### src/rtl/rom_arb_pkg.sv
// Shared types and constants for the two-port ROM arbiter.
package rom_arb_pkg;
  localparam int ADDR_W_DEF = 13;
  localparam int DATA_W_DEF = 8;

  localparam logic PORT_VIDEO = 1'b0;
  localparam logic PORT_CPU   = 1'b1;

  typedef struct packed {
    logic valid;
    logic port;
  } tag_t;
endpackage

### src/rtl/rom_arbiter_if.sv
// Requester and ROM-side signals of the arbiter.
// The master side drives the requests and the ROM read data.
interface rom_arbiter_if #(
  parameter int ADDR_W = 13,
  parameter int DATA_W = 8
);
  logic              req0, req1;
  logic [ADDR_W-1:0] addr0, addr1;
  logic              ack0, ack1;
  logic [DATA_W-1:0] data0, data1;
  logic              valid0, valid1;
  logic [ADDR_W-1:0] rom_addr;
  logic [DATA_W-1:0] rom_data;

  modport master (
    output req0, addr0, req1, addr1, rom_data,
    input  ack0, data0, valid0, ack1, data1, valid1, rom_addr
  );
  modport slave (
    input  req0, addr0, req1, addr1, rom_data,
    output ack0, data0, valid0, ack1, data1, valid1, rom_addr
  );
endinterface

### src/rtl/rom_arb_tag_pipe.sv
// Two-stage tag shift register that follows each fetch through the ROM.
// Stage A holds the tag for the address in flight; stage B lines up with rom_data.
module rom_arb_tag_pipe
  import rom_arb_pkg::*;
(
  input  logic clock,
  input  logic reset_n,
  input  tag_t tag_in,
  output tag_t tag_out
);
  tag_t [1:0] stg;

  always_ff @(posedge clock or negedge reset_n) begin
    if (!reset_n) stg <= '0;
    else          stg <= {stg[0], tag_in};
  end

  assign tag_out = stg[1];
endmodule

### src/rtl/rom_arbiter.sv
// Two-port arbiter for a 1-cycle registered ROM; port 0 (video) has priority,
// port 1 (CPU) is forced through after MAX_WAIT denied cycles.
// Define ROM_ARB_HOLD_EN to give each port its own data register that holds between pulses.
module rom_arbiter
  import rom_arb_pkg::*;
#(
  parameter int ADDR_W   = ADDR_W_DEF,
  parameter int DATA_W   = DATA_W_DEF,
  parameter int MAX_WAIT = 4
)(
  input logic          clock,
  input logic          reset_n,
  rom_arbiter_if.slave bus
);
  logic [7:0]        starve;
  logic              force1, ack0, ack1;
  logic [ADDR_W-1:0] rom_addr_q;
  logic              valid0_q, valid1_q;
  tag_t              tag_in, tag_b;

  // Acks are qualified by reset_n so nothing is granted while reset is held.
  assign force1 = (starve == 8'(MAX_WAIT));
  assign ack1   = reset_n & bus.req1 & (~bus.req0 | force1);
  assign ack0   = reset_n & bus.req0 & ~ack1;

  assign tag_in.valid = ack0 | ack1;
  assign tag_in.port  = ack1 ? PORT_CPU : PORT_VIDEO;

  always_ff @(posedge clock or negedge reset_n) begin
    if (!reset_n) begin
      rom_addr_q <= '0;
      starve     <= '0;
    end else begin
      if (ack1)      rom_addr_q <= bus.addr1;
      else if (ack0) rom_addr_q <= bus.addr0;
      if (!bus.req1 || ack1) starve <= '0;
      else if (!force1)      starve <= starve + 8'd1;
    end
  end

  rom_arb_tag_pipe u_tags (
    .clock   (clock),
    .reset_n (reset_n),
    .tag_in  (tag_in),
    .tag_out (tag_b)
  );

  always_ff @(posedge clock or negedge reset_n) begin
    if (!reset_n) begin
      valid0_q <= 1'b0;
      valid1_q <= 1'b0;
    end else begin
      valid0_q <= tag_b.valid & (tag_b.port == PORT_VIDEO);
      valid1_q <= tag_b.valid & (tag_b.port == PORT_CPU);
    end
  end

`ifdef ROM_ARB_HOLD_EN
  logic [DATA_W-1:0] data0_q, data1_q;

  always_ff @(posedge clock or negedge reset_n) begin
    if (!reset_n) begin
      data0_q <= '0;
      data1_q <= '0;
    end else if (tag_b.valid) begin
      if (tag_b.port == PORT_VIDEO) data0_q <= bus.rom_data;
      else                          data1_q <= bus.rom_data;
    end
  end

  assign bus.data0 = data0_q;
  assign bus.data1 = data1_q;
`else
  // One shared capture register; only the owner's valid pulse qualifies it.
  logic [DATA_W-1:0] cap_q;

  always_ff @(posedge clock or negedge reset_n) begin
    if (!reset_n)         cap_q <= '0;
    else if (tag_b.valid) cap_q <= bus.rom_data;
  end

  assign bus.data0 = cap_q;
  assign bus.data1 = cap_q;
`endif

  assign bus.ack0     = ack0;
  assign bus.ack1     = ack1;
  assign bus.valid0   = valid0_q;
  assign bus.valid1   = valid1_q;
  assign bus.rom_addr = rom_addr_q;
endmodule

### src/flat_wrapper.sv
// flat-port wrapper written by rule: the top's interface ports become plain ports
module rom_arbiter_flat import rom_arb_pkg::*;
#(
  parameter int ADDR_W   = ADDR_W_DEF,
  parameter int DATA_W   = DATA_W_DEF,
  parameter int MAX_WAIT = 4
)
  (clock, reset_n, bus_req0, bus_addr0, bus_req1, bus_addr1, bus_rom_data, bus_ack0, bus_data0, bus_valid0, bus_ack1, bus_data1, bus_valid1, bus_rom_addr);
  rom_arbiter_if #(.ADDR_W(ADDR_W), .DATA_W(DATA_W)) bus_i ();
  input logic clock;
  input logic reset_n;
  input wire logic [$bits(bus_i.req0)-1:0] bus_req0;
  input wire logic [$bits(bus_i.addr0)-1:0] bus_addr0;
  input wire logic [$bits(bus_i.req1)-1:0] bus_req1;
  input wire logic [$bits(bus_i.addr1)-1:0] bus_addr1;
  input wire logic [$bits(bus_i.rom_data)-1:0] bus_rom_data;
  output wire logic [$bits(bus_i.ack0)-1:0] bus_ack0;
  output wire logic [$bits(bus_i.data0)-1:0] bus_data0;
  output wire logic [$bits(bus_i.valid0)-1:0] bus_valid0;
  output wire logic [$bits(bus_i.ack1)-1:0] bus_ack1;
  output wire logic [$bits(bus_i.data1)-1:0] bus_data1;
  output wire logic [$bits(bus_i.valid1)-1:0] bus_valid1;
  output wire logic [$bits(bus_i.rom_addr)-1:0] bus_rom_addr;
  assign bus_i.req0 = bus_req0;
  assign bus_i.addr0 = bus_addr0;
  assign bus_i.req1 = bus_req1;
  assign bus_i.addr1 = bus_addr1;
  assign bus_i.rom_data = bus_rom_data;
  assign bus_ack0 = bus_i.ack0;
  assign bus_data0 = bus_i.data0;
  assign bus_valid0 = bus_i.valid0;
  assign bus_ack1 = bus_i.ack1;
  assign bus_data1 = bus_i.data1;
  assign bus_valid1 = bus_i.valid1;
  assign bus_rom_addr = bus_i.rom_addr;
  rom_arbiter #(.ADDR_W(ADDR_W), .DATA_W(DATA_W), .MAX_WAIT(MAX_WAIT)) u_core (.clock(clock), .reset_n(reset_n), .bus(bus_i));
endmodule
### config.mk
export PLATFORM = ihp-sg13g2
export DESIGN_NAME = rom_arbiter_flat
export DESIGN_NICKNAME = d
export VERILOG_FILES = /design/src/rtl/rom_arb_pkg.sv /design/src/rtl/rom_arbiter_if.sv /design/src/rtl/rom_arb_tag_pipe.sv /design/src/rtl/rom_arbiter.sv /design/src/flat_wrapper.sv
export SDC_FILE = /design/constraint.sdc
export NUM_CORES = 1
export LEC_CHECK = 0
export BUFFER_PORTS_ARGS = -buffer_cell sg13g2_buf_2
export CAP_MARGIN = 5
export CORE_MARGIN = 35
export CORE_UTILIZATION = 54
export CTS_CLUSTER_SIZE = 8
export DETAILED_ROUTE_END_ITERATION = 16
export PLACE_DENSITY = 0.87
export SLEW_MARGIN = 10
export SYNTH_ARGS = -nofsm -noshare
export SYNTH_HDL_FRONTEND = slang
export SYNTH_SLANG_ARGS = --single-unit
export TNS_END_PERCENT = 5
### constraint.sdc
create_clock -name clock -period 1.6 [get_ports clock]
set_input_delay 0.08 -clock clock [delete_from_list [all_inputs] [get_ports clock]]
set_output_delay 0.08 -clock clock [all_outputs]
set_load 0.01 [all_outputs]
==> qor.yml, run 1 <==
startpoint_type: "flop"
drt_wl_total_um: 7540
syn_to_final_growth_pct: 23.0
clk_root_buffer_cell: "buf_4"
nWellTaps: 0
cts_setup_buffers: 0
post_cts_resized: 0
crit_type: "reg -> out"
seq_area_frac_synth: 0.539
path_max_fanout: 8
place.gp.congestion: 0.562
finalCritPeriodShare: 0.845
hp-class: "in -> reg"
metal3_usage: 0.0841
max_slew_margin: 0.873
layout-drive-gt1-share: 0.305
critical_path_required_ps: 1520
io_buffers: 70
synth_area_mm2: 0.00318
period_minus_slack_ps: 1350
grt_pass1_wl_um: 10800
diodes: 0
setup_viol: 0
power_switching_share: 0.196
ys_warn_count: 1
drt-wirelength-per-cell_um: 27.7
clk_pin_slew_ps: 40
cts_tree: "done"
reg2reg_to: "u_core.bus.rom_addr[6]"
layout_commonest_cell: "buf_2"
finalNetCount: 307
drv_fanout: 0
ir_worst_vdd_uv: 4880
dieHeight_um: 147
ys_ff_latch: 35
clock_skew_ps: 3.95
slowest_delay_ps: 220
viasPerCell: 5.50
die_w_um: 147
critPathSlowestCell: "dfrbpq_1"
gr-usage-all-layers: 0.0463
ant_nets: 0
cp-end-kind: "output pin"
clockPowerShare: 0.205
syn_nets: 229
nFillCells: 256
path_cells: "nor4_2 > nand3_1 > a21oi_2 > buf_1 > buf_2"
worstHoldStart: "bus_addr1[12]"
vias: 1495
drt_first_pass_iters: 4
worstMarginPinSlew_ps: 318
drt_iter0_markers: 111
p_switching_mw: 0.397
rrSetupSlack_ps: 420
rsz0062_at_grt: "no"
outcome: "finished clean"
cp_top_family: "simple AND/OR/NAND/NOR gates"
die-area_mm2: 0.0215
fmax_ghz: 0.739
slew_violations: 0
ff2ff_path_depth: 5
grt_max_degree: 9
crit-reg2reg-launch: "u_core.starve[1]"
finalSetupTns_ps: 0
numCtsBuffers: 9
worstHoldEndpoint: "u_core.bus.rom_addr[12]"
dp_hpwl_um: 6410
holdWs_ps: 35.0
most-common-layout-cells: "buf_2 (70), inv_1 (45), dfrbpq_1 (35), nor2_1 (23), buf_1 (15)"
p_leak_nw: 123
coreArea_mm2: 0.00548
grt_antenna_before_repair: 0
grt_overflow: 0
drv_cap: 0
ys_types: 25
worstHoldPathCells: 3
combPwrFrac: 0.142
cp.buffers_inverters: 2
clock_sinks: 35
grt_busiest_layer: "Metal2"
grt.metal2_usage: 0.103
finalHoldViolCount: 0
htree_levels: 3
postCtsHoldBufs: 0
synth_area_per_cell_um2: 16.7
pin_count: 71
arrival_ps: 1270
num_rows: 19
p_int_mw: 1.63
initial_core_util: 0.581
total_power_mw: 2.03
syn-instance-count: 191
use_metal4: 0
drc_errors: 0
powerDensity_mw_per_mm2: 519
p_seq_frac: 0.653
insertion_delay_ps: 220
grt_pass1_vias: 1478
clk_path_buf_depth: 2
metal layers:
layer	routed length, um	share of wire
Metal2	3590	0.48
Metal3	3840	0.51
Metal4	110	0.015
Metal5	0	0
logic make-up (layout without fill, tap and decap cells):
group                     Yosys count  after routing  synth area share
and+or+nand+nor                    41             41             0.110
xor gates and xnor gates            7              7            0.0319
muxes                               8              8            0.0456
buffers and inverters              58            139             0.122
DFF                                35             35             0.539
AOI/OAI and AO/OA                  42             42             0.152
worst min-delay path, stage by stage:
cell	delay (ps)
buf_2	60
inv_1	30
a221oi_1	60
stage by stage:
step | instances | worst slack, ps | instance area (um2) | util
3_3_place_gp | 258 | 492 | 3760 | 0.685
3_5_place_dp | 258 | 441 | 3760 | 0.685
2_1_floorplan | 191 | 680 | 3180 | -
5_1_grt | 272 | 114 | 3910 | 0.714
4_1_cts | 272 | 243 | 3910 | 0.714
6_report | 272 | 247 | 3910 | 0.714
power groups by stage:
stage	clock, mW	sequential, mW	combinational (mW)
floorplan	0	1.35	0.129
detailed placement	0	1.34	0.293
global placement	0	1.33	0.287
global route	0.464	1.33	0.318
finish	0.416	1.33	0.288
CTS	0.428	1.33	0.295
Yosys cell counts (all sizes together):
cell type,number,area (um2)
nor4,1,21.8
nor3,1,9.07
buf,18,171
and3,1,12.7
and2,3,27.2
a22oi,14,152
mux2,8,145
and4,1,16.3
a221oi,13,189
inv,40,218
nor2b,2,18.1
o21ai,13,118
dfrbpq,35,1710
xor2,5,72.6
nand4,1,10.9
xnor2,2,29.0
nor2,24,178
a21oi,2,23.6
nand3,3,27.2
nand2,4,29.0
worst max path at each step:
stage                     start                endpoint  slack (ps)  depth (start not counted)
2_1_floorplan  u_core.starve[1]  u_core.bus.rom_addr[1]         680                          5
5_1_grt        u_core.starve[1]                bus_ack1         110                          5
3_5_place_dp   u_core.starve[1]  u_core.bus.rom_addr[6]         440                          5
3_3_place_gp   u_core.starve[1]  u_core.bus.rom_addr[0]         490                          5
6_report       u_core.starve[1]                bus_ack1         250                          5
4_1_cts        u_core.starve[1]                bus_ack1         240                          5
flip-flops by register name, summed over array words and instances (netlist names):
register	flops
u_core.starve	8
u_core.bus.data0	8
u_core.u_tags.stg	2
u_core.bus.valid1	1
u_core.u_tags.tag_out	2
u_core.bus.rom_addr	13
u_core.bus.valid0	1
area by class of cell:
cell class | instances | area, um2 | share of cell area
flip-flops and latches | 35 | 1710 | 0.438
clock inverters | 5 | 27.2 | 0.00695
repair buffers | 85 | 744 | 0.190
inverters | 40 | 218 | 0.0556
multi-input cells | 98 | 1080 | 0.276
clock buffers | 9 | 131 | 0.0334
No activity file was read; power rests on OpenSTA's default activity.
==> run 2, diff against run 1 <==
- CORE_UTILIZATION: 54 -> 50
- PLACE_DENSITY: 0.87 -> 0.81
- clock period: 1.6 -> 1.4 ns (I/O delays scaled with it)
==> qor.yml, run 2 (synthesis results as in run 1) <==
place.gp.congestion: 0.565
worstHoldPathCells: 3
ir_worst_vdd_uv: 3700
initial_core_util: 0.528
startpoint_type: "flop"
insertion_delay_ps: 210
dp_hpwl_um: 6060
slew_violations: 0
drv_cap: 0
multi_input_area_mm2: 0.00108
p_leak_nw: 154
crit_path_start: "u_core.starve[1]"
rrSetupSlack_ps: 300
viasPerCell: 5.40
wl_metal4_um: 44
finalNetCount: 308
crit_type: "reg -> out"
diodes: 0
nWellTaps: 0
drt_iter0_markers: 77
dp_slack_ps: 315
powerDensity_mw_per_mm2: 587
nFillCells: 308
grt_pass1_wl_um: 10400
drt_first_pass_iters: 4
finalCritPeriodShare: 0.913
clockPowerShare: 0.203
syn_to_final_growth_pct: 23.4
fmax_ghz: 0.783
htree_levels: 3
pin_count: 71
clock_sinks: 35
coreArea_mm2: 0.00602
crit-reg2reg-launch: "u_core.starve[1]"
power_switching_share: 0.190
rsz0062_at_grt: "no"
most-common-layout-cells: "buf_2 (73), inv_1 (45), dfrbpq_1 (35), nor2_1 (23), a22oi_1 (14)"
grt_max_degree: 9
hp-class: "in -> reg"
outcome: "finished clean"
dieHeight_um: 150
worstHoldEndpoint: "u_core.bus.rom_addr[3]"
p_int_mw: 1.87
drc_errors: 0
vias: 1473
die-area_mm2: 0.0224
sequential_cell_area_mm2: 0.00171
io_buffers: 70
ant_nets: 0
clk_path_buf_depth: 2
clock_skew_ps: 3.74
cts_setup_buffers: 0
period_minus_slack_ps: 1280
ff2ff_path_depth: 5
wl_metal3_um: 3590
numCtsBuffers: 9
critical_path_required_ps: 1330
drv_fanout: 0
clk_pin_slew_ps: 40
postCtsHoldBufs: 0
arrival_ps: 1210
cp-end-kind: "output pin"
reg2reg_to: "u_core.bus.rom_addr[2]"
clk_root_buffer_cell: "buf_4"
gr-usage-all-layers: 0.0433
combPwrFrac: 0.141
max_slew_margin: 0.877
drt-wirelength-per-cell_um: 26.1
layout-drive-gt1-share: 0.315
die_w_um: 150
largest_register_ffs: 13
layout_commonest_cell: "buf_2"
post_cts_resized: 0
setup_viol: 0
p_switching_mw: 0.437
grt_antenna_before_repair: 0
num_rows: 20
finalSetupTns_ps: 0
path_max_fanout: 7
finalHoldViolCount: 0
fin_ws_ps: 122
cts_tree: "done"
p_seq_frac: 0.657
worstMarginPinSlew_ps: 309
metal2_length_um: 3500
grt_overflow: 0
worstHoldStart: "bus_addr1[3]"
grt_pass1_vias: 1573
drt_wl_total_um: 7130
run 2: changes by cell type in the layout (fill, tap and decap cells not counted), sizes merged:
cell,delta
buf,+1
run 2: routing by layer:
metal | vias to the layer above | GRT usage | share of wire
Metal1 | 814 | - | -
Metal2 | 643 | 0.0961 | 0.49
Metal3 | 16 | 0.0787 | 0.50
Metal4 | 0 | 0 | 0.0062
Metal5 | - | 0 | 0
run 2: worst max-delay path by stage:
| stage | endpoint | cells after the start |
|---|---|---|
| after floorplan | u_core.bus.rom_addr[1] | 5 |
| after global placement | u_core.bus.rom_addr[8] | 5 |
| after detailed placement | u_core.bus.rom_addr[2] | 5 |
| after CTS | bus_ack1 | 5 |
| after global routing | bus_ack1 | 5 |
| final | bus_ack1 | 5 |
run 2: cell type report:
cell class | instances | area share
timing repair buffer | 86 | 0.193
clock buffer | 9 | 0.0333
multi-input combinational | 98 | 0.275
sequential | 35 | 0.437
clock inverter | 5 | 0.00693
inverter | 40 | 0.0555
run 2: stage by stage:
step                total power [mW]  instance area (um2)  hold slack, ps  std cells  utilization
finish                          2.31                 3930            28.8        273        0.652
global route                    2.40                 3930            19.0        273        0.652
CTS                             2.33                 3930            18.1        273        0.652
detailed placement              1.86                 3770             188        259        0.626
global placement                1.86                 3770             185        259        0.626
floorplan                       1.69                 3180             167        191            -
run 2: power by group through the flow:
stage | clock network [mW] | logic [mW] | registers [mW]
finish | 0.467 | 0.325 | 1.51
global route | 0.516 | 0.364 | 1.52
floorplan | 0 | 0.147 | 1.54
detailed placement | 0 | 0.333 | 1.53
CTS | 0.481 | 0.335 | 1.52
global placement | 0 | 0.329 | 1.53
run 2: worst max-delay path, cell delays in order (launching register included):
cell	delay, ps
dfrbpq_1	220
nor4_2	160
nand3_1	150
a21oi_2	170
buf_1	180
buf_2	120
==> run 3, diff against run 2 <==
- ABC_AREA: default -> 1
- CORE_UTILIZATION: 50 -> 51
- CTS_BUF_LIST: default -> sg13g2_buf_8
- PLACE_DENSITY: 0.81 -> 0.83
==> qor.yml, run 3 <==
diodes: 0
ys_warn_count: 1
synth_most_common_cell: "nand2_1"
ys_types: 21
coreArea_mm2: 0.00552
outcome: "finished clean"
sequential_cell_area_mm2: 0.00171
drc_errors: 0
worstMarginPinSlew_ps: 332
cts_tree: "done"
layout_commonest_cell: "buf_2"
drv_fanout: 0
grt_overflow: 0
finalCritPeriodShare: 0.894
synth_ff_type: "dfrbpq_1"
path_max_fanout: 8
numCtsBuffers: 9
gr-usage-all-layers: 0.0425
clk_pin_slew_ps: 30
multi_input_area_mm2: 0.00106
syn-instance-count: 185
synth_area_per_cell_um2: 16.5
htree_levels: 3
nFillCells: 272
powerDensity_mw_per_mm2: 648
clk_root_buffer_cell: "buf_8"
fin_ws_ps: 148
synthTopCellsByCount: "nand2_1 (43), dfrbpq_1 (35), inv_1 (20)"
startpoint_type: "flop"
synth_area_mm2: 0.00305
yosysTopAreaCell: "dfrbpq_1"
slew_violations: 0
initial_core_util: 0.552
syn_nets: 223
finalHoldViolCount: 0
pin_count: 71
clock_skew_ps: 3.68
grt_max_degree: 9
drt_wl_total_um: 6950
rsz0062_at_grt: "no"
place.gp.congestion: 0.564
postCtsHoldBufs: 0
fmax_ghz: 0.799
critical_path_required_ps: 1330
grt_pass1_vias: 1356
drt_iter0_markers: 54
hp-class: "in -> reg"
nWellTaps: 0
dieHeight_um: 147
synth_top_area_frac: 0.563
insertion_delay_ps: 170
layout-drive-gt1-share: 0.394
die-area_mm2: 0.0217
cts_setup_buffers: 0
clk_path_buf_depth: 2
num_rows: 19
ys_ff_latch: 35
viasPerCell: 4.98
period_minus_slack_ps: 1250
clock_sinks: 35
arrival_ps: 1180
finalNetCount: 304
cp-end-kind: "output pin"
ant_nets: 0
drt-wirelength-per-cell_um: 25.8
io_buffers: 70
syn_to_final_growth_pct: 28.0
p_leak_nw: 126
finalSetupTns_ps: 0
drt_first_pass_iters: 4
die_w_um: 147
largest_register_ffs: 13
grt_antenna_before_repair: 0
post_cts_resized: 0
vias: 1339
seq_area_frac_synth: 0.563
setup_viol: 0
synth_area_leaders: "dfrbpq_1 (56%), nand2_1 (10%), mux2_1 (4.8%)"
crit_type: "reg -> out"
drv_cap: 0
ir_worst_vdd_uv: 7830
most-common-layout-cells: "buf_2 (71), nand2_1 (43), dfrbpq_1 (35), inv_1 (25), o21ai_1 (14)"
dp_slack_ps: 265
dp_hpwl_um: 5910
max_slew_margin: 0.868
grt_pass1_wl_um: 9730
run 3: changes by cell type after synthesis, sizes merged, moves of 5 or more:
cell	change
inv	-14
nor3	+8
buf	-5
nand2	+47
nand2b	+13
nor2	-14
xor2	-5
a221oi	-13
a22oi	-14
run 3: per-stage QoR:
stage | utilization | instance area [um2] | hold slack (ps) | std cells | power, mW
3_5_place_dp | 0.663 | 3660 | 189 | 255 | 1.80
6_report | 0.707 | 3900 | 92.1 | 269 | 2.53
5_1_grt | 0.707 | 3900 | 76.4 | 269 | 2.62
4_1_cts | 0.707 | 3900 | 82.9 | 269 | 2.55
3_3_place_gp | 0.663 | 3660 | 184 | 255 | 1.79
2_1_floorplan | - | 3050 | 167 | 185 | 1.63
run 3: layout make-up:
cell class / count / area share
clock buffer: 9 / 0.0544
inverter: 26 / 0.0391
sequential: 35 / 0.440
multi-input combinational: 111 / 0.272
clock inverter: 5 / 0.00698
timing repair buffer: 83 / 0.188
run 3: routing by layer:
metal	wire length, um	vias to the layer above	track usage
Metal2	3430	578	0.0930
Metal3	3490	7	0.0783
Metal1	-	754	-
Metal4	31	0	0
Metal5	0	-	0
run 3: power breakdown:
part | internal (mW) | switching, mW | total (mW)
logic | 0.146 | 0.145 | 0.291
registers | 1.46 | 0.0350 | 1.49
clock network | 0.481 | 0.260 | 0.742
total | 2.08 | 0.441 | 2.53
run 3: cells by family after synthesis:
family,synth area share
AND/OR/NAND/NOR,0.259
buffers and inverters,0.0887
flip-flops,0.563
AO/OA/AOI/OAI,0.0417
multiplexers,0.0476
run 3: final timing paths:
kind	from	depth (start not counted)	slack, ps	end
max	u_core.starve[0]	10	150	bus_ack0
min	bus_rom_data[0]	2	90	u_core.bus.data0[0]
max reg2reg	u_core.starve[0]	11	270	u_core.bus.rom_addr[9]
min reg2reg	u_core.u_tags.stg[0]	0	200	u_core.u_tags.tag_out[0]
max in group asynchronous	reset_n	4	610	u_core.bus.rom_addr[7]
min in group asynchronous	reset_n	1	140	u_core.starve[0]
run 3: critical path: stages, from the launching register on:
cell and delay [ps]:
dfrbpq_1 190, inv_2 40, nand2_2 60, nor2_2 70
nand2_2 60, nand2_2 40, nand2_2 50, nor2b_2 160
buf_2 200, nor2_1 60, buf_2 100
